<file path="config.mk">
export PLATFORM = ihp-sg13g2
export DESIGN_NAME = store_pack_buffer
export DESIGN_NICKNAME = d
export VERILOG_FILES = /design/src/rtl/store_pkg.sv /design/src/rtl/store_lane_pack.sv /design/src/rtl/store_pack_buffer.sv
export SDC_FILE = /design/constraint.sdc
export NUM_CORES = 1
export LEC_CHECK = 0
export BUFFER_PORTS_ARGS = -buffer_cell sg13g2_buf_2
export CORE_MARGIN = 20
export CORE_UTILIZATION = 40
export DETAILED_ROUTE_END_ITERATION = 8
export HOLD_SLACK_MARGIN = 0.06
export PLACE_DENSITY_LB_ADDON = 0.08
export SETUP_SLACK_MARGIN = 0.2
export SLEW_MARGIN = 15
export SYNTH_ARGS = -nofsm -noshare
export SYNTH_HDL_FRONTEND = slang
export SYNTH_SLANG_ARGS = --single-unit
</file>
<file path="constraint.sdc">
create_clock -name clk -period 1.3 [get_ports clk]
set_input_delay 0.13 -clock clk [delete_from_list [all_inputs] [get_ports clk]]
set_output_delay 0.13 -clock clk [all_outputs]
set_load 0.1 [all_outputs]
</file>
<file path="src/rtl/store_pkg.sv">
// Shared types and size encodings for the store pack buffer.
package store_pkg;

  localparam logic [1:0] SZ_BYTE = 2'b00;
  localparam logic [1:0] SZ_HALF = 2'b01;
  localparam logic [1:0] SZ_WORD = 2'b10;
  localparam logic [1:0] SZ_RSVD = 2'b11;

  // Upper bound on the byte-address width an entry can carry.
  localparam int MAX_ADDR_W = 32;

  typedef struct packed {
    logic [MAX_ADDR_W-1:0] waddr;
    logic [31:0]           wdata;
    logic [3:0]            wstrb;
  } store_entry_t;

endpackage

</file>
<file path="src/rtl/store_lane_pack.sv">
// Combinational narrowing of 32-bit store data into byte lanes with strobes.
// STORE_MISALIGN_TRAP_EN: flag misaligned stores instead of force-aligning them.
module store_lane_pack
  import store_pkg::*;
#(
  parameter int ADDR_W = 32
) (
  input  logic [ADDR_W-1:0] i_addr,
  input  logic [31:0]       i_data,
  input  logic [1:0]        i_size,
  output store_entry_t      o_entry,
  output logic              o_misaligned
);

  logic [1:0] w_lane;
  logic [1:0] w_size;

  assign w_lane = i_addr[1:0];

`ifdef STORE_MISALIGN_TRAP_EN
  assign w_size       = i_size;
  assign o_misaligned = ((i_size == SZ_HALF) && w_lane[0]) ||
                        ((i_size == SZ_WORD) && (w_lane != 2'b00)) ||
                        (i_size == SZ_RSVD);
`else
  // Reserved size degrades to a word store; misalignment is absorbed below.
  assign w_size       = (i_size == SZ_RSVD) ? SZ_WORD : i_size;
  assign o_misaligned = 1'b0;
`endif

  always_comb begin
    o_entry       = '0;
    o_entry.waddr = MAX_ADDR_W'({i_addr[ADDR_W-1:2], 2'b00});
    case (w_size)
      SZ_BYTE: begin
        o_entry.wdata = {4{i_data[7:0]}};
        o_entry.wstrb = 4'b0001 << w_lane;
      end
      SZ_HALF: begin
        // Using only lane[1] naturally aligns an odd halfword address.
        o_entry.wdata = {2{i_data[15:0]}};
        o_entry.wstrb = w_lane[1] ? 4'b1100 : 4'b0011;
      end
      default: begin
        o_entry.wdata = i_data;
        o_entry.wstrb = 4'b1111;
      end
    endcase
  end

endmodule

</file>
<file path="src/rtl/store_pack_buffer.sv">
// Store lane packer plus a small write FIFO between the MEM stage and data memory.
// STORE_MISALIGN_TRAP_EN: drop misaligned stores and pulse misalign.
module store_pack_buffer
  import store_pkg::*;
#(
  parameter int DEPTH  = 2,
  parameter int ADDR_W = 32
) (
  input  logic              clk,
  input  logic              rst_n,
  input  logic              st_valid,
  output logic              st_ready,
  input  logic [ADDR_W-1:0] st_addr,
  input  logic [31:0]       st_data,
  input  logic [1:0]        st_size,
  output logic              mem_wvalid,
  input  logic              mem_wready,
  output logic [ADDR_W-1:0] mem_waddr,
  output logic [31:0]       mem_wdata,
  output logic [3:0]        mem_wstrb,
  output logic              misalign,
  output logic              busy
);

  localparam int PW = $clog2(DEPTH);
  localparam int CW = PW + 1;

  store_entry_t   r_mem [DEPTH];
  logic [PW-1:0]  r_wptr;
  logic [PW-1:0]  r_rptr;
  logic [CW-1:0]  r_count;
  logic           r_misalign;

  store_entry_t   w_pack;
  store_entry_t   w_head;
  logic           w_mis;
  logic           w_full;
  logic           w_empty;
  logic           w_accept;
  logic           w_push;
  logic           w_pop;

  store_lane_pack #(.ADDR_W(ADDR_W)) u_pack (
    .i_addr       (st_addr),
    .i_data       (st_data),
    .i_size       (st_size),
    .o_entry      (w_pack),
    .o_misaligned (w_mis)
  );

  assign w_full   = (r_count == CW'(DEPTH));
  assign w_empty  = (r_count == '0);
  assign w_accept = st_valid && !w_full;
  // A dropped store still completes the handshake so the pipeline never hangs.
  assign w_push   = w_accept && !w_mis;
  assign w_pop    = !w_empty && mem_wready;
  assign w_head   = r_mem[r_rptr];

  assign st_ready   = !w_full;
  assign mem_wvalid = !w_empty;
  assign busy       = !w_empty;
  assign mem_waddr  = w_head.waddr[ADDR_W-1:0];
  assign mem_wdata  = w_head.wdata;
  assign mem_wstrb  = w_head.wstrb;
  assign misalign   = r_misalign;

  always_ff @(posedge clk or negedge rst_n) begin
    if (!rst_n) begin
      for (int i = 0; i < DEPTH; i++) r_mem[i] <= '0;
      r_wptr     <= '0;
      r_rptr     <= '0;
      r_count    <= '0;
      r_misalign <= 1'b0;
    end else begin
      if (w_push) begin
        r_mem[r_wptr] <= w_pack;
        r_wptr        <= r_wptr + PW'(1);
      end
      if (w_pop) r_rptr <= r_rptr + PW'(1);
      case ({w_push, w_pop})
        2'b10:   r_count <= r_count + CW'(1);
        2'b01:   r_count <= r_count - CW'(1);
        default: r_count <= r_count;
      endcase
      r_misalign <= w_accept && w_mis;
    end
  end

endmodule

</file>
# Word level (Yosys, flattened, before mapping)
# Index checks and enable logic that the tools add are counted.
[totals]
input_bits = 70
regBits = 140
wordCells = 42
[classes]
n_reduce_logical = 8
n_shift = 1
n_eq_ne = 5
order_cmp = 3
n_mux = 10
bitwise_logic = 2
add_sub_neg = 4
[op_table]
columns = ["cell", "n"]
rows = [
  ["68-bit two-way mux", 4],
  ["136-bit bitwise mux", 1],
  ["36-bit case mux with 2 select lines", 1],
  ["68-bit demux with 1-bit select", 1],
  ["2-bit == test, second input constant", 3],
  ["2-bit by 1-bit == test with 1-bit output, second input constant", 2],
  ["2-bit greater-or-equal comparator, second input constant", 2],
  ["2-bit logical NOT", 2],
  ["4-bit two-way mux", 1],
  ["1-bit inverter with 2-bit output", 2],
  ["2-bit case mux with 2 select lines", 1],
  ["1-bit by 2-bit left shift with 4-bit output, first input constant", 1],
  ["1-bit logical AND", 3],
  ["1-bit adder, second input constant", 2],
  ["2-bit by 1-bit adder with 2-bit output, second input constant", 1],
  ["1-bit logical NOT", 2],
  ["2-bit by 1-bit less-than comparator with 1-bit output, second input constant", 1],
  ["2-bit two-way mux", 1],
  ["2-bit nonzero test", 1],
  ["2-bit by 1-bit subtractor with 2-bit output, second input constant", 1],
]

# Depth between registers and ports, before layout
# Gate-level depths: netlist (run 1).
[logic_depth]
depth_word = 6
ltp_mapped = 7
depth_no_buf = 4

# By module
# Synthesis (run 1) repeated with hierarchy kept, for this count alone.
[unflattened]
cells_unflattened = 478
hier_area_um2 = 12470.4
[modules_own_cells]
columns = ["mod", "cells_per_inst", "n_inst", "seq_area_each_um2", "area_each_um2"]
rows = [
  ["store_pack_buffer", 392, 1, 6907.4, 11427.1],
  ["store_lane_pack", 86, 1, 0.0, 1043.3],
]

# Worst setup path before layout (run 1)
# Ideal clock, no wire load.
[synth_timing]
kind = "register -> output"
start = "register r_count[0]"
end = "output port mem_wvalid"
arrival_time_ps = 1019
stages_incl_launch_ff = 3
required_time_ps = 1170
path_buffers = 1
path_slack_ps = 151
path_cell_list = "dfrbpq_1 > or2_1 > buf_1"
[synth_between]
elab_chain_len = 2
[synth_lines]
columns = ["element", "line_no", "source"]
rows = [
  ["from (decl)", "store_pack_buffer.sv:31", "logic [CW-1:0] r_count;"],
  ["from (signal assigned)", "store_pack_buffer.sv:81", "2'b10: r_count <= r_count + CW'(1);"],
  ["from (signal assigned)", "store_pack_buffer.sv:82", "2'b01: r_count <= r_count - CW'(1);"],
  ["from (signal assigned)", "store_pack_buffer.sv:83", "default: r_count <= r_count;"],
  ["2-bit logical NOT", "store_pack_buffer.sv:52", "assign w_empty = (r_count == '0);"],
  ["1-bit logical NOT", "n/a", ""],
  ["to (decl)", "store_pack_buffer.sv:16", "output logic mem_wvalid,"],
]
# No other way between the ends.

# Worst setup path after layout (run 1)
[layout_timing]
start = "register r_rptr"
end = "output port mem_wstrb[1]"
[layout_between]
elab_chain_len = 4
[layout_lines]
columns = ["element", "line_no", "source"]
rows = [
  ["from (decl)", "store_pack_buffer.sv:30", "logic [PW-1:0] r_rptr;"],
  ["from (signal assigned)", "store_pack_buffer.sv:79", "if (w_pop) r_rptr <= r_rptr + PW'(1);"],
  ["1-bit inverter with 2-bit output (implied by the code)", "store_pack_buffer.sv:57", "assign w_head = r_mem[r_rptr];"],
  ["68-bit two-way mux (implied by the code) (3 in series)", "store_pack_buffer.sv:57", ""],
  ["to (decl)", "store_pack_buffer.sv:20", "output logic [3:0] mem_wstrb,"],
]
# No other way between the ends. The select of a mux whose other input is x is not followed.

==> results.py, run 1 <==
metrics = {
    "status": {
        "status": "finished, violations left",
        "violations": "fanout limit",
    },
    "timing": {
        "period_share_pct": 94.17,
        "rsz0062_at_grt": "yes",
        "drv_fanout": 1,
        "min_period_ns": 1.224,
        "max_freq_mhz": 816.9,
        "slew_headroom_pct": 90.12,
        "finalSetupViolCount": 0,
        "setup_tns_ns": 0,
        "skew_ns": 0.006603,
        "tightestPinTransition_ns": 0.2477,
        "final-hold-violation-count": 0,
        "maxSlewViolCount": 0,
    },
    "grt": {
        "grt_pass1_vias": 4988,
        "overflow": 0,
        "grt_pass1_wl_mm": 36.83,
        "antenna_found_initial": 0,
        "grt_usage_pct": 7.419,
        "grt_max_degree": 17,
    },
    "floorplan": {
        "die-area_um2": 44390,
        "die_w_um": 210.7,
        "die_y_um": 210.7,
        "row_count": 44,
        "taps": 0,
        "core-area_um2": 28340,
        "io_pins": 142,
        "initial_core_util_pct": 41.12,
    },
    "synth": {
        "syn_area_per_cell_um2": 27.36,
        "ys_seq_area_share_pct": 57.17,
        "ys_ff_latch": 136,
        "synthCells": 426,
        "synth.distinct_cells": 23,
        "yosys_warnings": 1,
        "netlist_area_um2": 11650,
    },
    "clock_tree": {
        "clk_pin_slew_ns": 0.03,
        "cts_max_level": 5,
        "numCtsBuffers": 49,
        "insertion_delay_ns": 0.37,
        "cts_buffer_depth": 3,
        "cts_root_buf": "buf_8",
        "cts.sink_count": 136,
        "cts_tree": "done",
    },
    "layout": {
        "diodes": 0,
        "fin_nets": 798,
        "layout_commonest_cell": "mux2_1",
        "regArea_um2": 6668,
        "area.growth.synth_to_final_pct": 55.01,
        "drive_gt1_share_pct": 38.96,
        "mostFrequentLayoutCells": "mux2_1, dfrbpq_1, buf_2, buf_8, buf_16",
        "multi_input_area_um2": 4503,
        "nFillCells": 1248,
    },
    "place": {
        "numPortBuffers": 138,
        "gp_congestion": 0.5332,
        "place_hpwl_mm": 18.21,
    },
    "worst_setup_path": {
        "cp.required_ns": 1.17,
        "crit_path_start_kind": "flop",
        "max_stage_delay_ns": 0.21,
        "cp_top_family": "buffers and inverters",
        "path_depth": 4,
        "worst_setup_path_end_kind": "output pin",
        "crit_buf_inv": 3,
        "critPathSlowestCell": "dfrbpq_2",
        "path_class": "reg -> out",
        "cp.arrival_ns": 1.09,
        "worstPathMaxFanout": 7,
        "crit_chain": "buf_8 > buf_16 > mux2_2 > buf_16",
        "cpMostUsedCell": "buf_16",
        "reg2reg_depth": 5,
    },
    "routing": {
        "drtPass1Iterations": 4,
        "drc": 0,
        "routed-via-count": 4278,
        "detail_route.vias_per_cell": 5.828,
        "wl_mm": 24.20,
        "drt-initial-drc-count": 123,
        "final_antenna_net_count": 0,
        "wl_per_cell_um": 32.97,
    },
    "job": {
        "maxCapViolations": 0,
    },
    "worst_hold_path": {
        "whs_path_depth": 3,
        "min_path_type": "in -> reg",
    },
}
area by class of cell:
| type | count | share of cell area, % |
|---|---|---|
| Timing Repair Buffer | 279 | 29.32 |
| Sequential cell | 136 | 36.91 |
| Clock buffer | 49 | 8.327 |
| Clock inverter | 8 | 0.2411 |
| Tie cell | 3 | 0.1205 |
| Inverter | 4 | 0.1507 |
| Multi-Input combinational cell | 255 | 24.93 |
worst min-delay path, stage by stage:
cell and delay [ns]:
buf_2 0.05, mux2_1 0.10, mux2_1 0.10
routing by layer:
layer	global-route usage [%]	share of wire, %	wire length, µm	up-vias
Metal5	0	0	0	-
Metal4	0	0.55	132	0
Metal3	12.22	45	10930	16
Metal2	18.09	54	13140	2010
Metal1	-	-	-	2252
logic make-up (layout without fill, tap and decap cells):
family | count (synthesis) | after routing | synth area share [%]
mux | 230 | 230 | 35.81
flops | 136 | 136 | 57.17
buf+inv | 34 | 340 | 4.811
simple gates | 13 | 13 | 1.059
compound gates | 10 | 10 | 0.8407
xor+xnor | 2 | 2 | 0.2491
other cells | 1 | 3 | 0.06228
what timing repair did:
action | in CTS | in global routing
gates resized for setup | 129 | 30
setup endpoints to repair | 147 | 158
pin swaps | 0 | 1
hold buffers | 58 | 0
setup buffers | 3 | 10
endpoints found under the hold margin | 111 | 0
cloned | 0 | 0
cell usage after synthesis:
cell | count | share of area [%]
mux2_1 | 230 | 36
dfrbpq_1 | 136 | 57
buf_1 | 10 | 0.62
buf_2 | 7 | 0.54
buf_8 | 6 | 1.2
buf_16 | 5 | 1.9
o21ai_1 | 5 | 0.39
a21oi_1 | 3 | 0.23
inv_1 | 3 | 0.14
nor2_1 | 3 | 0.19
a21o_1 | 2 | 0.22
and2_1 | 2 | 0.16
buf_4 | 2 | 0.25
nand2_1 | 2 | 0.12
xnor2_1 | 2 | 0.25
and3_2 | 1 | 0.11
inv_4 | 1 | 0.093
nand2b_1 | 1 | 0.078
nor2b_1 | 1 | 0.078
nor2b_2 | 1 | 0.11
nor3_2 | 1 | 0.14
or2_1 | 1 | 0.078
tielo | 1 | 0.062
path summary, 6_finish.rpt:
check / start / to / slack, ns
hold / removal: st_data[17] / r_mem[21] / 0.07
hold reg to reg: r_mem[114] / r_mem[114] / 0.31
setup / recovery: r_rptr / mem_wstrb[1] / 0.08
max in group asynchronous: rst_n / r_mem[47] / 0.68
min in group asynchronous: rst_n / r_mem[99] / 0.13
setup reg to reg: r_count[1] / r_mem[120] / 0.24
through the flow:
| stage | utilization, % | std cells | hold WS, ns | cell area, µm² | worst slack, ns |
|---|---|---|---|---|---|
| after CTS | 62.70 | 724 | 0.06582 | 17770 | 0.03285 |
| after global placement | 51.36 | 605 | 0.2933 | 14560 | 0.1985 |
| final | 63.74 | 734 | 0.07334 | 18060 | 0.07581 |
| after floorplan | - | 428 | 0.2114 | 11670 | 0.2154 |
| after detailed placement | 51.38 | 606 | 0.3003 | 14560 | 0.1581 |
| after global routing | 63.74 | 734 | 0.06155 | 18060 | 0.0007939 |
flip-flops by register name, indices dropped and copies added, names as in the netlist:
| register | count |
|---|---|
| r_rptr | 1 |
| r_mem | 132 |
| r_count | 2 |
| r_wptr | 1 |
Power of run 1 is not shown: default switching activity piles up to over one toggle a cycle in this logic, so the estimate is an artifact.
==> run 2, diff against run 1 <==
CORE_ASPECT_RATIO = 2   (was not set)
==> results.py, run 2 (synthesis results as in run 1) <==
metrics = {
    "timing": {
        "maxSlewViolCount": 0,
        "drv_fanout": 1,
        "finalSetupViolCount": 0,
        "min_period_ns": 1.281,
        "slew_headroom_pct": 90.52,
        "final-hold-violation-count": 0,
        "max_freq_mhz": 780.6,
        "skew_ns": 0.005179,
        "period_share_pct": 98.55,
        "tightestPinTransition_ns": 0.2376,
        "holdWs_ns": 0.08026,
        "rsz0062_at_grt": "yes",
    },
    "layout": {
        "fin_util_pct": 62.76,
        "top_register": "r_mem",
        "mostFrequentLayoutCells": "mux2_1, dfrbpq_1, buf_8, buf_2, buf_16",
        "post-route-cell-area_um2": 18010,
        "layout_commonest_cell": "mux2_1",
        "stdcell_count": 725,
        "fin_nets": 789,
        "area.growth.synth_to_final_pct": 54.51,
        "reg_top3": "r_mem x132, r_count x2",
        "largest_reg_flops": 132,
        "nFillCells": 1306,
        "drive_gt1_share_pct": 39.03,
        "diodes": 0,
    },
    "worst_setup_path": {
        "r2r_start": "r_count[1]",
        "worstPathMaxFanout": 8,
        "cp.required_ns": 1.17,
        "crit_path_start_kind": "flop",
        "reg2reg_depth": 5,
        "worst_setup_path_end_kind": "output pin",
        "cp.arrival_ns": 1.15,
        "reg2reg_slack_ns": 0.26,
        "path_class": "reg -> out",
        "r2r-end": "r_mem[76]",
    },
    "routing": {
        "wl_mm": 24.53,
        "final_antenna_net_count": 0,
        "wl_metal4_um": 130,
        "wl_metal3_mm": 11.21,
        "drtPass1Iterations": 4,
        "drt-initial-drc-count": 157,
        "top_layer_used": "Metal4",
        "drc": 0,
        "routed-via-count": 4257,
        "detail_route.vias_per_cell": 5.872,
        "wl_per_cell_um": 33.84,
        "metal2_length_mm": 13.19,
    },
    "grt": {
        "grt_pass1_wl_mm": 37.51,
        "grt_max_degree": 17,
        "overflow": 0,
        "grt_pass1_vias": 5110,
        "grt_usage_pct": 7.414,
        "antenna_found_initial": 0,
    },
    "clock_tree": {
        "clk_pin_slew_ns": 0.03,
        "insertion_delay_ns": 0.36,
        "cts_tree": "done",
        "numCtsBuffers": 49,
        "cts_max_level": 5,
        "cts_root_buf": "buf_8",
        "cts.sink_count": 136,
        "cts_buffer_depth": 3,
    },
    "floorplan": {
        "die_y_um": 281.4,
        "row_count": 63,
        "initial_core_util_pct": 40.62,
        "taps": 0,
        "die_w_um": 160.7,
        "core-area_um2": 28690,
        "die-area_um2": 45220,
        "io_pins": 142,
    },
    "worst_hold_path": {
        "hold_start": "st_size[1]",
        "min_to": "r_mem[70]",
        "min_path_type": "in -> reg",
        "whs_path_depth": 3,
    },
    "place": {
        "postPlaceCellArea_um2": 14620,
        "place_hpwl_mm": 18.20,
        "post-place-cells": 602,
        "numPortBuffers": 138,
        "gp_congestion": 0.5485,
    },
    "status": {
        "status": "finished, violations left",
        "violations": "fanout limit",
    },
    "job": {
        "maxCapViolations": 0,
    },
}
-- run 2: cell types whose count changed in the layout (fill, tap and decap cells not counted) --
cell	delta
mux2_2	-2
buf_2	-10
buf_8	+7
buf_1	+3
dlygate4sd3_1	-11
buf_4	+2
mux2_1	+2
-- run 2: worst max path at each step --
stage / depth (start not counted) / to / slack [ns] / startpoint
2_1_floorplan: 7 / r_mem[1] / 0.22 / r_count[1]
3_3_place_gp: 6 / r_mem[51] / 0.18 / r_count[1]
3_5_place_dp: 6 / r_mem[52] / 0.14 / r_count[0]
4_1_cts: 5 / mem_wdata[26] / -0.03 / r_rptr
5_1_grt: 5 / mem_wdata[28] / -0.07 / r_rptr
6_report: 5 / mem_wstrb[1] / 0.02 / r_rptr
-- run 2: timing repair --
item / 4_1_cts / 5_1_grt
setup endpoints to repair: 145 / 149
hold buffers: 47 / 0
setup buffers: 8 / 11
resized for setup: 140 / 18
pin swaps: 1 / 1
hold endpoints to repair: 91 / 0
-- run 2: layout make-up --
type	instances	area (µm²)	area share, %
Tie cell	3	21.77	0.1209
Clock inverter	8	43.55	0.2418
Clock buffer	49	1504	8.354
Sequential cell	136	6668	37.03
Inverter	4	27.22	0.1511
Timing Repair Buffer	270	5242	29.11
Multi-Input combinational cell	255	4500	24.99
-- run 2: stage by stage --
step	TNS, ns	setup slack, ns
floorplan	0	0.2154
global placement	0	0.1757
detailed placement	0	0.1371
CTS	-0.3144	-0.02863
global route	-1.368	-0.06549
finish	0	0.01890
-- run 2: worst max-delay path, stage by stage, from the launching register on --
cell and delay, ns:
dfrbpq_2 0.22, buf_16 0.11, buf_1 0.09, buf_8 0.07, mux2_2 0.19, buf_16 0.10
-- run 2: layer usage --
layer,global-route usage (%),vias to the layer above
Metal2,18.29,2006
Metal1,-,2236
Metal3,12.03,15
Metal5,0,-
Metal4,0,0
Power of run 2 is left out for the same reason.
==> run 3, diff against run 2 <==
CORE_UTILIZATION = 55   (was 40)
==> results.py, run 3 (synthesis results as in run 1) <==
metrics = {
    "worst_setup_path": {
        "worstPathMaxFanout": 6,
        "path_class": "reg -> out",
        "crit_chain": "buf_4 > buf_4 > mux2_1 > buf_8",
        "cp_top_family": "buffers and inverters",
        "crit_path_start_kind": "flop",
        "cp.arrival_ns": 1.13,
        "cp.required_ns": 1.17,
        "crit_buf_inv": 3,
        "worst_setup_path_end_kind": "output pin",
        "critPathSlowestCell": "dfrbpq_2",
        "max_stage_delay_ns": 0.19,
        "cpMostUsedCell": "buf_4",
    },
    "timing": {
        "rsz0062_at_grt": "yes",
        "final-hold-violation-count": 0,
        "min_period_ns": 1.259,
        "holdWs_ns": 0.07828,
        "max_freq_mhz": 794.3,
        "drv_fanout": 1,
        "tightestPinTransition_ns": 0.2588,
        "maxSlewViolCount": 0,
        "slew_headroom_pct": 89.68,
        "skew_ns": 0.007320,
        "finalSetupViolCount": 0,
        "period_share_pct": 96.85,
    },
    "grt": {
        "grt_usage_pct": 10.16,
        "grt_max_degree": 17,
        "antenna_found_initial": 0,
        "grt_pass1_wl_mm": 38.92,
        "grt_pass1_vias": 5002,
        "overflow": 0,
    },
    "layout": {
        "layout_commonest_cell": "mux2_1",
        "mostFrequentLayoutCells": "mux2_1, dfrbpq_1, buf_8, buf_2, buf_16",
        "regArea_um2": 6668,
        "largest_reg_flops": 132,
        "area.growth.synth_to_final_pct": 51.27,
        "post-route-cell-area_um2": 17630,
        "diodes": 0,
        "top_register": "r_mem",
        "drive_gt1_share_pct": 38.24,
        "fin_nets": 791,
        "reg_top3": "r_mem x132, r_count x2",
        "multi_input_area_um2": 4491,
        "nFillCells": 561,
    },
    "floorplan": {
        "row_count": 53,
        "core-area_um2": 20580,
        "taps": 0,
        "io_pins": 142,
        "die_w_um": 142.9,
        "die_y_um": 245.9,
        "initial_core_util_pct": 56.63,
        "die-area_um2": 35140,
    },
    "routing": {
        "drt-initial-drc-count": 237,
        "routed-via-count": 4497,
        "wl_mm": 26.41,
        "detail_route.vias_per_cell": 6.186,
        "final_antenna_net_count": 0,
        "wl_metal4_um": 647,
        "wl_per_cell_um": 36.32,
        "metal2_length_mm": 14.82,
        "wl_metal3_mm": 10.94,
        "drtPass1Iterations": 4,
        "drc": 0,
    },
    "status": {
        "status": "finished, violations left",
        "violations": "fanout limit",
    },
    "clock_tree": {
        "numCtsBuffers": 49,
        "cts_root_buf": "buf_8",
        "clk_pin_slew_ns": 0.02,
        "insertion_delay_ns": 0.36,
        "cts_tree": "done",
        "cts_max_level": 5,
        "cts_buffer_depth": 3,
        "cts.sink_count": 136,
    },
    "place": {
        "place_hpwl_mm": 17.77,
        "postPlaceCellArea_um2": 14270,
        "gp_congestion": 0.5464,
        "numPortBuffers": 138,
    },
    "job": {
        "maxCapViolations": 0,
    },
    "worst_hold_path": {
        "min_path_type": "in -> reg",
    },
}
==> run 3: worst register-to-register path: cells and delay by family, from the launching register on <==
family                 cells  stage delay, ns
muxes                      1            0.20
and+or+nand+nor            2            0.31
buffers and inverters      2            0.23
DFF                        1            0.19
==> run 3: routing by layer <==
| metal | vias to the layer above | track usage, % | part of all wire (%) |
|---|---|---|---|
| Metal1 | 2239 | - | - |
| Metal2 | 2174 | 26.98 | 56 |
| Metal3 | 84 | 14.83 | 41 |
| Metal4 | 0 | 0 | 2.5 |
| Metal5 | - | 0 | 0 |
==> run 3: per-stage QoR <==
stage / util (%) / setup TNS (ns) / instances / worst slack (ns)
floorplan: - / 0 / 428 / 0.2154
global placement: 69.34 / 0 / 608 / 0.1862
detailed placement: 69.34 / 0 / 608 / 0.1321
CTS: 84.00 / 0 / 712 / 0.03324
global route: 85.66 / -0.2458 / 727 / -0.02604
finish: 85.66 / 0 / 727 / 0.04097
==> run 3: final cells by class <==
| cell class | instances | area share [%] |
|---|---|---|
| clock buffer | 49 | 8.532 |
| clock inverter | 8 | 0.2470 |
| inverter | 4 | 0.1544 |
| multi-input combinational | 255 | 25.47 |
| sequential | 136 | 37.82 |
| tie | 3 | 0.1235 |
| timing repair buffer | 272 | 27.65 |
==> run 3: repair_timing <==
item | in CTS | in global routing
hold buffers | 44 | 0
setup buffers | 3 | 15
setup endpoints to repair | 137 | 187
pin swaps | 1 | 1
endpoints found under the hold margin | 85 | 0
resized for setup | 138 | 39
==> run 3: worst paths after layout <==
check	to	start	cells after the start	slack [ns]
worst max-delay path	mem_waddr[22]	r_rptr	4	0.04
worst min-delay path	r_mem[29]	st_data[25]	3	0.08
worst max register to register	r_mem[1]	r_count[1]	5	0.25
worst min register to register	r_wptr	r_wptr	1	0.30
max in group asynchronous	r_mem[122]	rst_n	4	0.78
min in group asynchronous	r_mem[23]	rst_n	2	0.11
Power of run 3 is left out for the same reason.
